File: src/rtl/if_prefetch_queue_if.sv
// Bundles the ROM fetch handshake, the fetch-stage handshake and the flush request.
// master: the prefetch queue. slave: the ROM/core environment that drives it.
interface if_prefetch_queue_if #(
    parameter int ADDR_W = 32,
    parameter int DATA_W = 32
);
    logic              flush_i;
    logic [ADDR_W-1:0] flush_addr_i;
    logic              rom_req_o;
    logic [ADDR_W-1:0] rom_addr_o;
    logic              rom_gnt_i;
    logic              rom_rvalid_i;
    logic [DATA_W-1:0] rom_rdata_i;
    logic              ins_valid_o;
    logic [DATA_W-1:0] ins_o;
    logic [ADDR_W-1:0] ins_addr_o;
    logic              ins_ready_i;

    modport master (
        input  flush_i, flush_addr_i, rom_gnt_i, rom_rvalid_i, rom_rdata_i, ins_ready_i,
        output rom_req_o, rom_addr_o, ins_valid_o, ins_o, ins_addr_o
    );

    modport slave (
        output flush_i, flush_addr_i, rom_gnt_i, rom_rvalid_i, rom_rdata_i, ins_ready_i,
        input  rom_req_o, rom_addr_o, ins_valid_o, ins_o, ins_addr_o
    );
endinterface

File: src/rtl/if_prefetch_queue.sv
// Purpose: instruction prefetch queue between ROM and fetch stage; optional IF_PREFETCH_BYPASS_EN bypass.
// Latency: rom_rvalid_i to ins_valid_o is 1 cycle (0 cycles through the bypass when the queue is empty).
// Backpressure: requests stop once queued plus kept in-flight words would exceed DEPTH; flush drops in-flight data.
module if_prefetch_queue #(
    parameter int                DEPTH    = 4,
    parameter int                ADDR_W   = 32,
    parameter int                DATA_W   = 32,
    parameter logic [ADDR_W-1:0] RESET_PC = '0
) (
    input  logic                 clk,
    input  logic                 rest,
    if_prefetch_queue_if.master  bus
);
    localparam int PW = $clog2(DEPTH);
    localparam int CW = PW + 1;
    localparam logic [CW:0] DEPTH_L = (CW+1)'(DEPTH);

    logic [CW-1:0]     r_count;
    logic [CW-1:0]     r_pending;
    logic [CW-1:0]     r_discard;
    logic [PW-1:0]     r_rd_ptr;
    logic [PW-1:0]     r_wr_ptr;
    logic [ADDR_W-1:0] r_fetch_pc;
    logic [ADDR_W-1:0] r_ret_pc;
    logic [DATA_W-1:0] r_mem_dat [DEPTH];
    logic [ADDR_W-1:0] r_mem_adr [DEPTH];

    logic              w_req;
    logic              w_gnt;
    logic              w_keep;
    logic              w_drop;
    logic              w_rsp_owned;
    logic              w_empty;
    logic              w_pop;
    logic              w_push;
    logic [CW-1:0]     w_discard_flush;

    // Sums are widened by one bit so the comparison against DEPTH can never wrap.
    assign w_req = rest && !bus.flush_i
                && (({1'b0, r_count}   + {1'b0, r_pending}) < DEPTH_L)
                && (({1'b0, r_pending} + {1'b0, r_discard}) < DEPTH_L);

    assign w_gnt        = w_req && bus.rom_gnt_i;
    assign w_drop       = bus.rom_rvalid_i && (r_discard != '0);
    assign w_keep       = bus.rom_rvalid_i && (r_discard == '0) && (r_pending != '0);
    assign w_rsp_owned  = bus.rom_rvalid_i && ((r_discard != '0) || (r_pending != '0));
    assign w_empty      = (r_count == '0);
    assign w_pop        = !w_empty && bus.ins_ready_i;
    assign w_discard_flush = r_discard + r_pending - CW'(w_rsp_owned);

    assign bus.rom_req_o  = w_req;
    assign bus.rom_addr_o = r_fetch_pc;

`ifdef IF_PREFETCH_BYPASS_EN
    logic w_byp;

    // An empty queue lets a kept response go straight to the fetch stage.
    assign w_byp           = w_keep && w_empty && !bus.flush_i;
    assign w_push          = w_keep && !(w_byp && bus.ins_ready_i);
    assign bus.ins_valid_o = !w_empty || w_byp;
    assign bus.ins_o       = w_byp ? bus.rom_rdata_i : r_mem_dat[r_rd_ptr];
    assign bus.ins_addr_o  = w_byp ? r_ret_pc        : r_mem_adr[r_rd_ptr];
`else
    assign w_push          = w_keep;
    assign bus.ins_valid_o = !w_empty;
    assign bus.ins_o       = r_mem_dat[r_rd_ptr];
    assign bus.ins_addr_o  = r_mem_adr[r_rd_ptr];
`endif

    always_ff @(posedge clk or negedge rest) begin
        if (!rest) begin
            r_count    <= '0;
            r_pending  <= '0;
            r_discard  <= '0;
            r_rd_ptr   <= '0;
            r_wr_ptr   <= '0;
            r_fetch_pc <= RESET_PC;
            r_ret_pc   <= RESET_PC;
        end else if (bus.flush_i) begin
            // Everything still owed by the ROM becomes discard, minus a response landing right now.
            r_count    <= '0;
            r_pending  <= '0;
            r_discard  <= w_discard_flush;
            r_rd_ptr   <= '0;
            r_wr_ptr   <= '0;
            r_fetch_pc <= bus.flush_addr_i;
            r_ret_pc   <= bus.flush_addr_i;
        end else begin
            r_count   <= r_count + CW'(w_push) - CW'(w_pop);
            r_pending <= r_pending + CW'(w_gnt) - CW'(w_keep);
            r_discard <= r_discard - CW'(w_drop);
            if (w_gnt) begin
                r_fetch_pc <= r_fetch_pc + ADDR_W'(4);
            end
            if (w_keep) begin
                r_ret_pc <= r_ret_pc + ADDR_W'(4);
            end
            if (w_push) begin
                r_wr_ptr <= r_wr_ptr + PW'(1);
            end
            if (w_pop) begin
                r_rd_ptr <= r_rd_ptr + PW'(1);
            end
        end
    end

    always_ff @(posedge clk or negedge rest) begin
        if (!rest) begin
            for (int i = 0; i < DEPTH; i++) begin
                r_mem_dat[i] <= '0;
                r_mem_adr[i] <= '0;
            end
        end else if (w_push && !bus.flush_i) begin
            r_mem_dat[r_wr_ptr] <= bus.rom_rdata_i;
            r_mem_adr[r_wr_ptr] <= r_ret_pc;
        end
    end
endmodule
File: src/flat_wrapper.sv
// flat-port wrapper written by rule: the top's interface ports become plain ports
module if_prefetch_queue_flat 
#(
    parameter int                DEPTH    = 4,
    parameter int                ADDR_W   = 32,
    parameter int                DATA_W   = 32,
    parameter logic [ADDR_W-1:0] RESET_PC = '0
)
  (clk, rest, bus_flush_i, bus_flush_addr_i, bus_rom_gnt_i, bus_rom_rvalid_i, bus_rom_rdata_i, bus_ins_ready_i, bus_rom_req_o, bus_rom_addr_o, bus_ins_valid_o, bus_ins_o, bus_ins_addr_o);
  if_prefetch_queue_if #(.ADDR_W(ADDR_W), .DATA_W(DATA_W)) bus_i ();
  input  logic clk;
  input  logic rest;
  input wire logic [$bits(bus_i.flush_i)-1:0] bus_flush_i;
  input wire logic [$bits(bus_i.flush_addr_i)-1:0] bus_flush_addr_i;
  input wire logic [$bits(bus_i.rom_gnt_i)-1:0] bus_rom_gnt_i;
  input wire logic [$bits(bus_i.rom_rvalid_i)-1:0] bus_rom_rvalid_i;
  input wire logic [$bits(bus_i.rom_rdata_i)-1:0] bus_rom_rdata_i;
  input wire logic [$bits(bus_i.ins_ready_i)-1:0] bus_ins_ready_i;
  output wire logic [$bits(bus_i.rom_req_o)-1:0] bus_rom_req_o;
  output wire logic [$bits(bus_i.rom_addr_o)-1:0] bus_rom_addr_o;
  output wire logic [$bits(bus_i.ins_valid_o)-1:0] bus_ins_valid_o;
  output wire logic [$bits(bus_i.ins_o)-1:0] bus_ins_o;
  output wire logic [$bits(bus_i.ins_addr_o)-1:0] bus_ins_addr_o;
  assign bus_i.flush_i = bus_flush_i;
  assign bus_i.flush_addr_i = bus_flush_addr_i;
  assign bus_i.rom_gnt_i = bus_rom_gnt_i;
  assign bus_i.rom_rvalid_i = bus_rom_rvalid_i;
  assign bus_i.rom_rdata_i = bus_rom_rdata_i;
  assign bus_i.ins_ready_i = bus_ins_ready_i;
  assign bus_rom_req_o = bus_i.rom_req_o;
  assign bus_rom_addr_o = bus_i.rom_addr_o;
  assign bus_ins_valid_o = bus_i.ins_valid_o;
  assign bus_ins_o = bus_i.ins_o;
  assign bus_ins_addr_o = bus_i.ins_addr_o;
  if_prefetch_queue #(.DEPTH(DEPTH), .ADDR_W(ADDR_W), .DATA_W(DATA_W), .RESET_PC(RESET_PC)) u_core (.clk(clk), .rest(rest), .bus(bus_i));
endmodule
File: config.mk
export PLATFORM = ihp-sg13g2
export DESIGN_NAME = if_prefetch_queue_flat
export DESIGN_NICKNAME = d
export VERILOG_FILES = /design/src/rtl/if_prefetch_queue_if.sv /design/src/rtl/if_prefetch_queue.sv /design/src/flat_wrapper.sv
export SDC_FILE = /design/constraint.sdc
export NUM_CORES = 1
export LEC_CHECK = 0
export BUFFER_PORTS_ARGS = -buffer_cell sg13g2_buf_2
export CAP_MARGIN = 20
export CORE_UTILIZATION = 50
export DETAILED_ROUTE_END_ITERATION = 10
export PLACE_DENSITY = 0.71
export SYNTH_ARGS = -nofsm -noshare
export SYNTH_HDL_FRONTEND = slang
export SYNTH_SLANG_ARGS = --single-unit
File: constraint.sdc
create_clock -name clk -period 4.7 [get_ports clk]
set_input_delay 1.175 -clock clk [delete_from_list [all_inputs] [get_ports clk]]
set_output_delay 1.175 -clock clk [all_outputs]
set_load 0.02 [all_outputs]
---- Word level (Yosys, flattened, before mapping) ----
Index checks and enable logic that the tools add are counted.
operators by class
  $add $sub $neg .......................... 13
  reductions and logical operators ........ 21
  magnitude comparators ................... 5
  bitwise gates (word level) .............. 2
  mux-type cells .......................... 21
operators with widths
  cell                                                                          count
  32-bit two-way mux                                                            9
  128-bit bitwise mux                                                           2
  32-bit binary-select mux with 2-bit select                                    2
  32-bit by 3-bit adder with 32-bit output, second input constant               2
  32-bit demux with 2-bit select                                                1
  3-bit by 1-bit subtractor with 3-bit output                                   4
  1-bit logical AND                                                             11
  3-bit two-way mux                                                             3
  3-bit by 3-bit adder with 4-bit output                                        2
  4-bit by 3-bit less-than comparator with 1-bit output, second input constant  2
  2-bit two-way mux                                                             4
  3-bit by 1-bit adder with 3-bit output                                        2
  3-bit greater-or-equal comparator, second input constant                      2
  3-bit zero test                                                               2
  2-bit NOT with 3-bit output                                                   2
  2-bit nonzero test                                                            3
  3-bit nonzero test                                                            2
  2-bit by 1-bit adder with 2-bit output, second input constant                 2
  3-bit adder                                                                   1
  3-bit by 1-bit less-than comparator with 1-bit output, second input constant  1
  1-bit zero test                                                               2
  1-bit logical OR                                                              1
word-level totals
  output and inout bits ................... 98
  bits of input ports ..................... 70
  bits in registers ....................... 333

---- Depth between registers and ports, before layout ----
Gate-level depths: netlist of run 1.
  depth in word-level cells ............... 8
  depth in mapped cells ................... 12

---- Worst setup path after synthesis of run 1 ----
Ideal clock, no wire load.
  kind .................................... input -> output
  from .................................... input bus_flush_i
  to ...................................... output bus_rom_req_o
  arrival ................................. 1.692 ns
  required time ........................... 3.525 ns
  stages on the path ...................... 4
  path buffers ............................ 1
  path slack .............................. 1.833 ns
  path through ............................ buf_1 nor3_1 nand2_1 nor3_1
on the way
  longest elaborated chain between the ends .. 4
ends and longest elaborated chain
  item                RTL line                 source
  start: declaration  flat_wrapper.sv:13       input wire logic [$bits(bus_i.flush_i)-1:0] bus_flush_i;
  1-bit zero test     if_prefetch_queue.sv:39  assign w_req = rest && !bus.flush_i
  1-bit logical AND   if_prefetch_queue.sv:39
  1-bit logical AND   if_prefetch_queue.sv:40  && (({1'b0, r_count} + {1'b0, r_pending}) < DEPTH_L)
  1-bit logical AND   if_prefetch_queue.sv:41  && (({1'b0, r_pending} + {1'b0, r_discard}) < DEPTH_L);
  end: declaration    flat_wrapper.sv:19       output wire logic [$bits(bus_i.rom_req_o)-1:0] bus_rom_req_o;
No other way between the ends.

---- Final worst setup path of run 1 ----
Same ends and word-level chain as after synthesis.

==> results of run 1 <==
==> routing by layer <==
metal,part of all wire,wire length [um],track usage
Metal2,0.51,25670,0.2039
Metal5,0,0,0
Metal3,0.48,24190,0.1464
Metal4,0.017,844,0.001244
==> state kept, by name (all words and copies together), names as in the netlist <==
register / cells
u_core.r_mem_adr: 128
u_core.r_mem_dat: 128
u_core.bus.rom_addr_o: 31
u_core.r_ret_pc: 31
u_core.r_count: 3
u_core.r_discard: 3
u_core.r_pending: 3
u_core.r_rd_ptr: 2
u_core.r_wr_ptr: 2
==> how the worst max path moves through the flow <==
stage,endpoint,cells past startpoint,slack (ns)
2_1_floorplan,bus_rom_req_o,4,1.83
3_3_place_gp,bus_rom_req_o,6,1.61
3_5_place_dp,u_core.r_mem_dat[127],8,1.54
4_1_cts,bus_rom_req_o,6,1.62
5_1_grt,bus_rom_req_o,6,1.53
6_report,bus_rom_req_o,6,1.63
==> cell usage after synthesis, types with 18 or more instances <==
master,count,area share
xnor2_1,34,0.017
mux2_1,254,0.16
o21ai_1,74,0.023
nand3_1,39,0.012
buf_1,50,0.013
a21oi_1,18,0.0057
nor2_1,33,0.0083
buf_4,27,0.014
inv_1,27,0.0051
dfrbpq_1,331,0.56
mux4_1,64,0.085
nand2_1,74,0.019
nand4_1,22,0.0083
buf_2,26,0.0082
==> cell families after synthesis <==
logic type / after synthesis / share of synthesized area
DFF: 331 / 0.5643
muxes: 319 / 0.2459
and+or+nand+nor: 251 / 0.08063
buffers and inverters: 144 / 0.05203
AOI/OAI and AO/OA: 101 / 0.03289
xor gates and xnor gates: 48 / 0.02425
==> worst reg2reg max path, stage by stage (launching register included) <==
cell and delay (ns):
dfrbpq_1 0.24, or2_1 0.22, or3_1 0.28, nor2_2 0.12, nand3b_1 0.56, buf_1 0.31, buf_1 0.21, mux2_1 0.17
==> cell type report <==
class	count	area, sq um	share of cell area
Timing Repair Buffer	318	2613	0.08053
Clock buffer	58	2435	0.07505
Inverter	28	154.2	0.004754
Multi-Input combinational cell	719	11030	0.3399
Sequential cell	331	16220	0.4998
==> power by group through the flow <==
stage | Clock, mW | Combinational, mW | Sequential (mW)
CTS | 2.49 | 1.38 | 4.64
global route | 2.60 | 1.47 | 4.68
finish | 2.47 | 1.36 | 4.64
detailed placement | 0 | 1.37 | 4.67
floorplan | 0 | 0.981 | 4.59
global placement | 0 | 1.36 | 4.66
==> flow_summary.toml, run 1 <==
[logic_synthesis]
synthesis.instances = 1194
synth.net_count = 1264
avgSynthCellArea_sq_um = 24.07
synth.distinct_cells = 37
ys_seq_area_frac = 0.5643
ys.flop_type = "dfrbpq_1"
syn_area_sq_um = 28740
ys_warn_count = 1
synth_seq_cells = 331

[setup_path]
crit_start = "bus_flush_i"
cp_slowest_stage_delay_ns = 0.18
cp-end-kind = "output port"
crit_arrival_ns = 1.89
r2r-start = "u_core.r_discard[2]"
cp-start-kind = "primary input"
path_class = "in -> out"
r2r_setup_slack_ns = 2.47
crit_family = "buffers and inverters"
required_ns = 3.52
cp_max_fo = 8
reg2reg_depth = 7
critPathBufInv = 3
cp_slowest_cell = "nor3_1"
r2r_end = "u_core.r_mem_dat[39]"
path_cells = "buf_2 > buf_1 > nor3_1 > nand2_1 > nor3_1 > buf_2"

[layout]
nFillCells = 2737
num_antenna_cells = 0
layout-drive-gt1-share = 0.1616
final_core_util = 0.5699
final_nets = 1519
stdcell_area_sq_um = 32440
syn_to_final_growth_pct = 12.90
final_cell_mix = "331 x dfrbpq_1, 254 x mux2_1, 168 x buf_2"
layoutNonFillerInstCount = 1454
final_common_cell = "dfrbpq_1"

[die]
start_util = 0.5048
fp.dieH_um = 274.7
core_sq_um = 56930
dieWidth_um = 274.7
row_count = 63
tap_cells = 0
ioPinCount = 168
dieArea_sq_um = 75480

[detailed_routing]
drc = 0
num_vias = 9993
drtPass1Iterations = 4
viasPerCell = 6.873
ant_nets = 0
drt-total-wl_um = 50700
drt_iter0_drc = 490
routedWlPerCell_um = 34.87

[clocking]
postCtsHoldBufs = 0
cts_resized = 0
clkSinkCount = 331
cts_buffers = 51
clock_latency_ns = 0.31
htreeDepth = 3
postCtsSetupRepairBufs = 0
ctsRootBufferMaster = "buf_8"
cts.clk_slew.worst_paths_ns = 0.03
cts_buffer_depth = 3
cts_tree = "done"

[place]
port_buffers = 167
place_congestion = 0.5459
place_ws_ns = 1.538
hpwl_um = 38450
dp.cells = 1396
placed_cell_area_sq_um = 30010

[min_path]
hold_depth = 2
hp-class = "reg -> reg"
hold_end = "u_core.r_mem_adr[21]"
hold_start = "u_core.r_mem_adr[21]"

[timing]
setup_ws_ns = 1.632
slew_viol_final = 0
fin_hold_ws_ns = 0.2819
finalSetupTns_ns = 0
fanout_violations = 0
setup_viol = 0
finClkSkew_ns = 0.008228
rsz0062_at_grt = "false"
tightest_slew_ns = 0.6591
fin_crit_ns = 3.068
final-hold-violation-count = 0
min_period_over_period = 0.6527
max_freq_mhz = 326.0
slew-limit-headroom = 0.7371

[power]
seqPwrFrac = 0.547
clkPwrFrac = 0.292
p_sw_frac = 0.1949
p_comb_frac = 0.161
power_density_nw_per_um2 = 261.3
power_mw = 8.476
ir_drop_uv = 2559
power_leakage_nw = 1780
switching_power_mw = 1.652
intPower_mw = 6.822

[flow_run]
drv_cap = 0

[global_routing]
grt_pass1_wl_um = 78500
grt_pass1_vias = 11060
grt_max_degree = 9
grt_usage = 0.08651
antenna_found_initial = 0
grt_overflow_total = 0

[outcome]
outcome = "completed"
Note: power is estimated with default switching activity, not from simulation.
==> run 2, diff against run 1 <==
--- a/config.mk
+++ b/config.mk
@@ -9,7 +9,7 @@
 export CAP_MARGIN = 20
 export CORE_UTILIZATION = 50
 export DETAILED_ROUTE_END_ITERATION = 10
-export PLACE_DENSITY = 0.71
+export PLACE_DENSITY = 0.74
 export SYNTH_ARGS = -nofsm -noshare
 export SYNTH_HDL_FRONTEND = slang
 export SYNTH_SLANG_ARGS = --single-unit
==> constraint.sdc (replaced) <==
create_clock -name clk -period 2.8 [get_ports clk]
set_input_delay 0.7 -clock clk [delete_from_list [all_inputs] [get_ports clk]]
set_output_delay 0.7 -clock clk [all_outputs]
set_load 0.02 [all_outputs]
==> flow_summary.toml, run 2 (same netlist as run 1, synthesis figures left out) <==
[clocking]
postCtsHoldBufs = 0
clock_latency_ns = 0.32
clkSinkCount = 331
cts_tree = "done"
cts.clk_slew.worst_paths_ns = 0.03
ctsRootBufferMaster = "buf_8"
cts_buffer_depth = 3
cts_buffers = 51
htreeDepth = 3
cts_resized = 0
postCtsSetupRepairBufs = 0

[layout]
num_antenna_cells = 0
stdcell_area_sq_um = 32640
syn_to_final_growth_pct = 13.57
final_cell_mix = "331 x dfrbpq_1, 254 x mux2_1, 177 x buf_2"
final_nets = 1534
reg_top3 = "u_core.r_mem_adr (128), u_core.r_mem_dat (128)"
layoutNonFillerInstCount = 1469
final_common_cell = "dfrbpq_1"
layout-drive-gt1-share = 0.1715

[detailed_routing]
viasPerCell = 6.757
drt-total-wl_um = 50840
ant_nets = 0
num_vias = 9926
drtPass1Iterations = 4
drc = 0
drt_iter0_drc = 420
routedWlPerCell_um = 34.61

[power]
ir_drop_uv = 4106
p_sw_frac = 0.1949
p_comb_frac = 0.162
power_leakage_nw = 1773
clkPwrFrac = 0.292
intPower_mw = 11.46
switching_power_mw = 2.775
seqPwrFrac = 0.547
power_density_nw_per_um2 = 436.2

[setup_path]
required_ns = 2.10
path_class = "reg -> out"
cp_slowest_cell = "dfrbpq_1"
path_cells = "buf_2 > buf_1 > mux4_1 > buf_2"
critPathBufInv = 3
cp_max_fo = 8
cp-start-kind = "flip-flop"
cp-end-kind = "output port"
crit_family = "buffers and inverters"
crit_arrival_ns = 1.64
cp_slowest_stage_delay_ns = 0.31
cp_common_cell = "buf_2"

[place]
placed_cell_area_sq_um = 30200
port_buffers = 167
hpwl_um = 39260
place_congestion = 0.5575
dp.cells = 1411

[die]
dieWidth_um = 274.7
ioPinCount = 168
start_util = 0.5048
dieArea_sq_um = 75480
row_count = 63
tap_cells = 0
core_sq_um = 56930
fp.dieH_um = 274.7

[timing]
finalSetupTns_ns = 0
finClkSkew_ns = 0.008919
fin_hold_ws_ns = 0.2841
slew-limit-headroom = 0.8102
slew_viol_final = 0
min_period_over_period = 0.8365
rsz0062_at_grt = "false"
final-hold-violation-count = 0
max_freq_mhz = 426.9
setup_viol = 0
tightest_slew_ns = 0.4760
fin_crit_ns = 2.342
fanout_violations = 0

[min_path]
hp-class = "reg -> reg"

[flow_run]
drv_cap = 0

[global_routing]
grt_pass1_vias = 11080
grt_overflow_total = 0
grtUsagemetal4 = 0.001471
gr-usage-metal3 = 0.1483
use_metal2 = 0.2040
top_usage_layer = "Metal2"
grt_pass1_wl_um = 79090
grt_max_degree = 9
grt_usage = 0.08713
antenna_found_initial = 0

[outcome]
outcome = "completed"
-- run 2: final timing paths --
path | start | end | slack (ns) | depth (start not counted)
max | u_core.r_rd_ptr[0] | bus_ins_addr_o[16] | 0.46 | 4
min | u_core.r_mem_adr[87] | u_core.r_mem_adr[87] | 0.28 | 2
max reg2reg | u_core.r_discard[2] | u_core.r_mem_adr[105] | 0.85 | 6
min reg2reg | u_core.r_mem_adr[87] | u_core.r_mem_adr[87] | 0.28 | 2
max in group asynchronous | rest | u_core.r_mem_dat[86] | 0.82 | 7
min in group asynchronous | rest | u_core.r_ret_pc[25] | 0.78 | 2
-- run 2: per-layer routing --
| layer | wire length (um) | part of all wire | vias up |
|---|---|---|---|
| Metal1 | - | - | 5147 |
| Metal2 | 26320 | 0.52 | 4695 |
| Metal3 | 24030 | 0.47 | 84 |
| Metal4 | 489 | 0.0096 | 0 |
| Metal5 | 0 | 0 | - |
-- run 2: through the flow --
stage | power (mW) | util | worst slack (ns)
floorplan | 9.358 | - | 0.8828
global placement | 10.12 | 0.5305 | 0.5247
detailed placement | 10.17 | 0.5305 | 0.4795
CTS | 14.31 | 0.5733 | 0.3878
global route | 14.68 | 0.5733 | 0.3165
finish | 14.24 | 0.5733 | 0.4577
-- run 2: final cells by class --
type	instances	area (sq um)
clock buffer	58	2435
fill	2736	24290
inverter	28	154.2
sequential	331	16220
timing repair buffer	333	2805
multi-input combinational	719	11030
-- run 2: power by group through the flow --
stage | Combinational, mW | Clock (mW) | Sequential (mW)
floorplan | 1.65 | 0 | 7.71
global placement | 2.30 | 0 | 7.82
detailed placement | 2.33 | 0 | 7.84
CTS | 2.34 | 4.18 | 7.79
global route | 2.49 | 4.34 | 7.85
finish | 2.30 | 4.15 | 7.78
-- run 2: worst register-to-register path, delay by kind of cell, from the launching register on --
family,cells,stage delay (ns)
AND/OR/NAND/NOR,3,0.81
multiplexers,1,0.22
flip-flops,1,0.24
buffers and inverters,2,0.57
==> run 3, diff against run 2 <==
==> constraint.sdc (replaced) <==
create_clock -name clk -period 2.08 [get_ports clk]
set_input_delay 0.52 -clock clk [delete_from_list [all_inputs] [get_ports clk]]
set_output_delay 0.52 -clock clk [all_outputs]
set_load 0.02 [all_outputs]
==> flow_summary.toml, run 3 (same netlist as run 1, synthesis figures left out) <==
[outcome]
outcome = "completed"

[power]
seqPwrFrac = 0.547
p_comb_frac = 0.162
ir_drop_uv = 8594
intPower_mw = 15.44
clkPwrFrac = 0.291
power_density_nw_per_um2 = 584.9
switching_power_mw = 3.726
power_leakage_nw = 1761
p_sw_frac = 0.1944

[die]
row_count = 63
fp.dieH_um = 274.7
start_util = 0.5048
ioPinCount = 168
tap_cells = 0
dieArea_sq_um = 75480
core_sq_um = 56930
dieWidth_um = 274.7

[timing]
rsz0062_at_grt = "false"
setup_ws_ns = 0.1237
setup_viol = 0
fanout_violations = 0
tightest_slew_ns = 0.3628
slew_viol_final = 0
slew-limit-headroom = 0.8553
finClkSkew_ns = 0.006988
min_period_over_period = 0.9405
fin_crit_ns = 1.956
final-hold-violation-count = 0
max_freq_mhz = 511.2
finalSetupTns_ns = 0

[setup_path]
cp-end-kind = "output port"
crit_arrival_ns = 1.44
cp-start-kind = "flip-flop"
reg2reg_depth = 6
path_cells = "buf_4 > buf_2 > mux4_1 > buf_2"
path_class = "reg -> out"
cp_common_cell = "buf_2"
required_ns = 1.56
cp_slowest_cell = "dfrbpq_1"
cp_max_fo = 7
cp_slowest_stage_delay_ns = 0.31

[layout]
num_antenna_cells = 0
stdcell_area_sq_um = 32770
reg_top3 = "u_core.r_mem_adr (128), u_core.r_mem_dat (128)"
nFillCells = 2751
final_nets = 1538
final_common_cell = "dfrbpq_1"
layout-drive-gt1-share = 0.1853
final_cell_mix = "331 x dfrbpq_1, 254 x mux2_1, 191 x buf_2"
syn_to_final_growth_pct = 14.03

[place]
place_congestion = 0.5521
place_ws_ns = 0.1266
port_buffers = 167
hpwl_um = 39130
placed_cell_area_sq_um = 30300

[flow_run]
drv_cap = 0

[clocking]
postCtsHoldBufs = 0
cts.clk_slew.worst_paths_ns = 0.03
clock_latency_ns = 0.32
htreeDepth = 3
cts_resized = 0
postCtsSetupRepairBufs = 0
cts_buffer_depth = 3
cts_tree = "done"
cts_buffers = 51
clkSinkCount = 331
ctsRootBufferMaster = "buf_8"

[detailed_routing]
ant_nets = 0
drtPass1Iterations = 4
drt_iter0_drc = 404
num_vias = 10040
viasPerCell = 6.813
drc = 0
drt-total-wl_um = 51710
routedWlPerCell_um = 35.11

[global_routing]
grt_pass1_vias = 10980
grt_max_degree = 9
antenna_found_initial = 0
grt_usage = 0.08832
grt_pass1_wl_um = 79570
grt_overflow_total = 0

[min_path]
hp-class = "reg -> reg"
hold_depth = 2
[run 3: cell types whose count changed in the layout (fill, tap and decap cells not counted), sizes merged]
cell	before	now
buf	391	395
[run 3: critical path, delay by kind of cell (launching register included)]
family	cells	cell delay (ns)
buffers and inverters	3	0.54
muxes	1	0.26
DFF	1	0.31
[run 3: layer usage]
| layer | part of all wire | routed length, um | global-route usage |
|---|---|---|---|
| Metal5 | 0 | 0 | 0 |
| Metal4 | 0.013 | 654 | 0.0001131 |
| Metal2 | 0.51 | 26560 | 0.2079 |
| Metal3 | 0.47 | 24500 | 0.1505 |
[run 3: final cells by class]
type                       count  area, sq um  area share
sequential                   331        16220      0.4949
timing repair buffer         337         2938     0.08965
multi-input combinational    719        11030      0.3365
inverter                      28        154.2    0.004707
clock buffer                  58         2435     0.07431
[run 3: power by group through the flow]
stage / Clock [mW] / Combinational (mW) / Sequential [mW]
6_report: 5.58 / 3.11 / 10.5
2_1_floorplan: 0 / 2.22 / 10.4
5_1_grt: 5.83 / 3.36 / 10.6
4_1_cts: 5.62 / 3.16 / 10.5
3_5_place_dp: 0 / 3.14 / 10.5
3_3_place_gp: 0 / 3.10 / 10.5
[run 3: metrics by stage]
| stage | hold WS, ns | total power, mW | instances | util |
|---|---|---|---|---|
| finish | 0.2844 | 19.17 | 1473 | 0.5756 |
| global route | 0.2943 | 19.75 | 1473 | 0.5756 |
| CTS | 0.2836 | 19.25 | 1473 | 0.5751 |
| detailed placement | 0.2759 | 13.67 | 1415 | 0.5323 |
| global placement | 0.2713 | 13.62 | 1415 | 0.5323 |
| floorplan | 0.2622 | 12.60 | 1194 | - |
[run 3: path summary, 6_finish.rpt]
path	start	to	slack, ns
worst max-delay path	u_core.r_rd_ptr[0]	bus_ins_addr_o[16]	0.12
worst min-delay path	u_core.r_mem_adr[86]	u_core.r_mem_adr[86]	0.28
worst max register to register	u_core.r_discard[2]	u_core.r_mem_dat[110]	0.36
worst min register to register	u_core.r_mem_adr[86]	u_core.r_mem_adr[86]	0.28
max in group asynchronous	rest	u_core.r_mem_adr[31]	0.53
min in group asynchronous	rest	u_core.r_ret_pc[26]	0.56
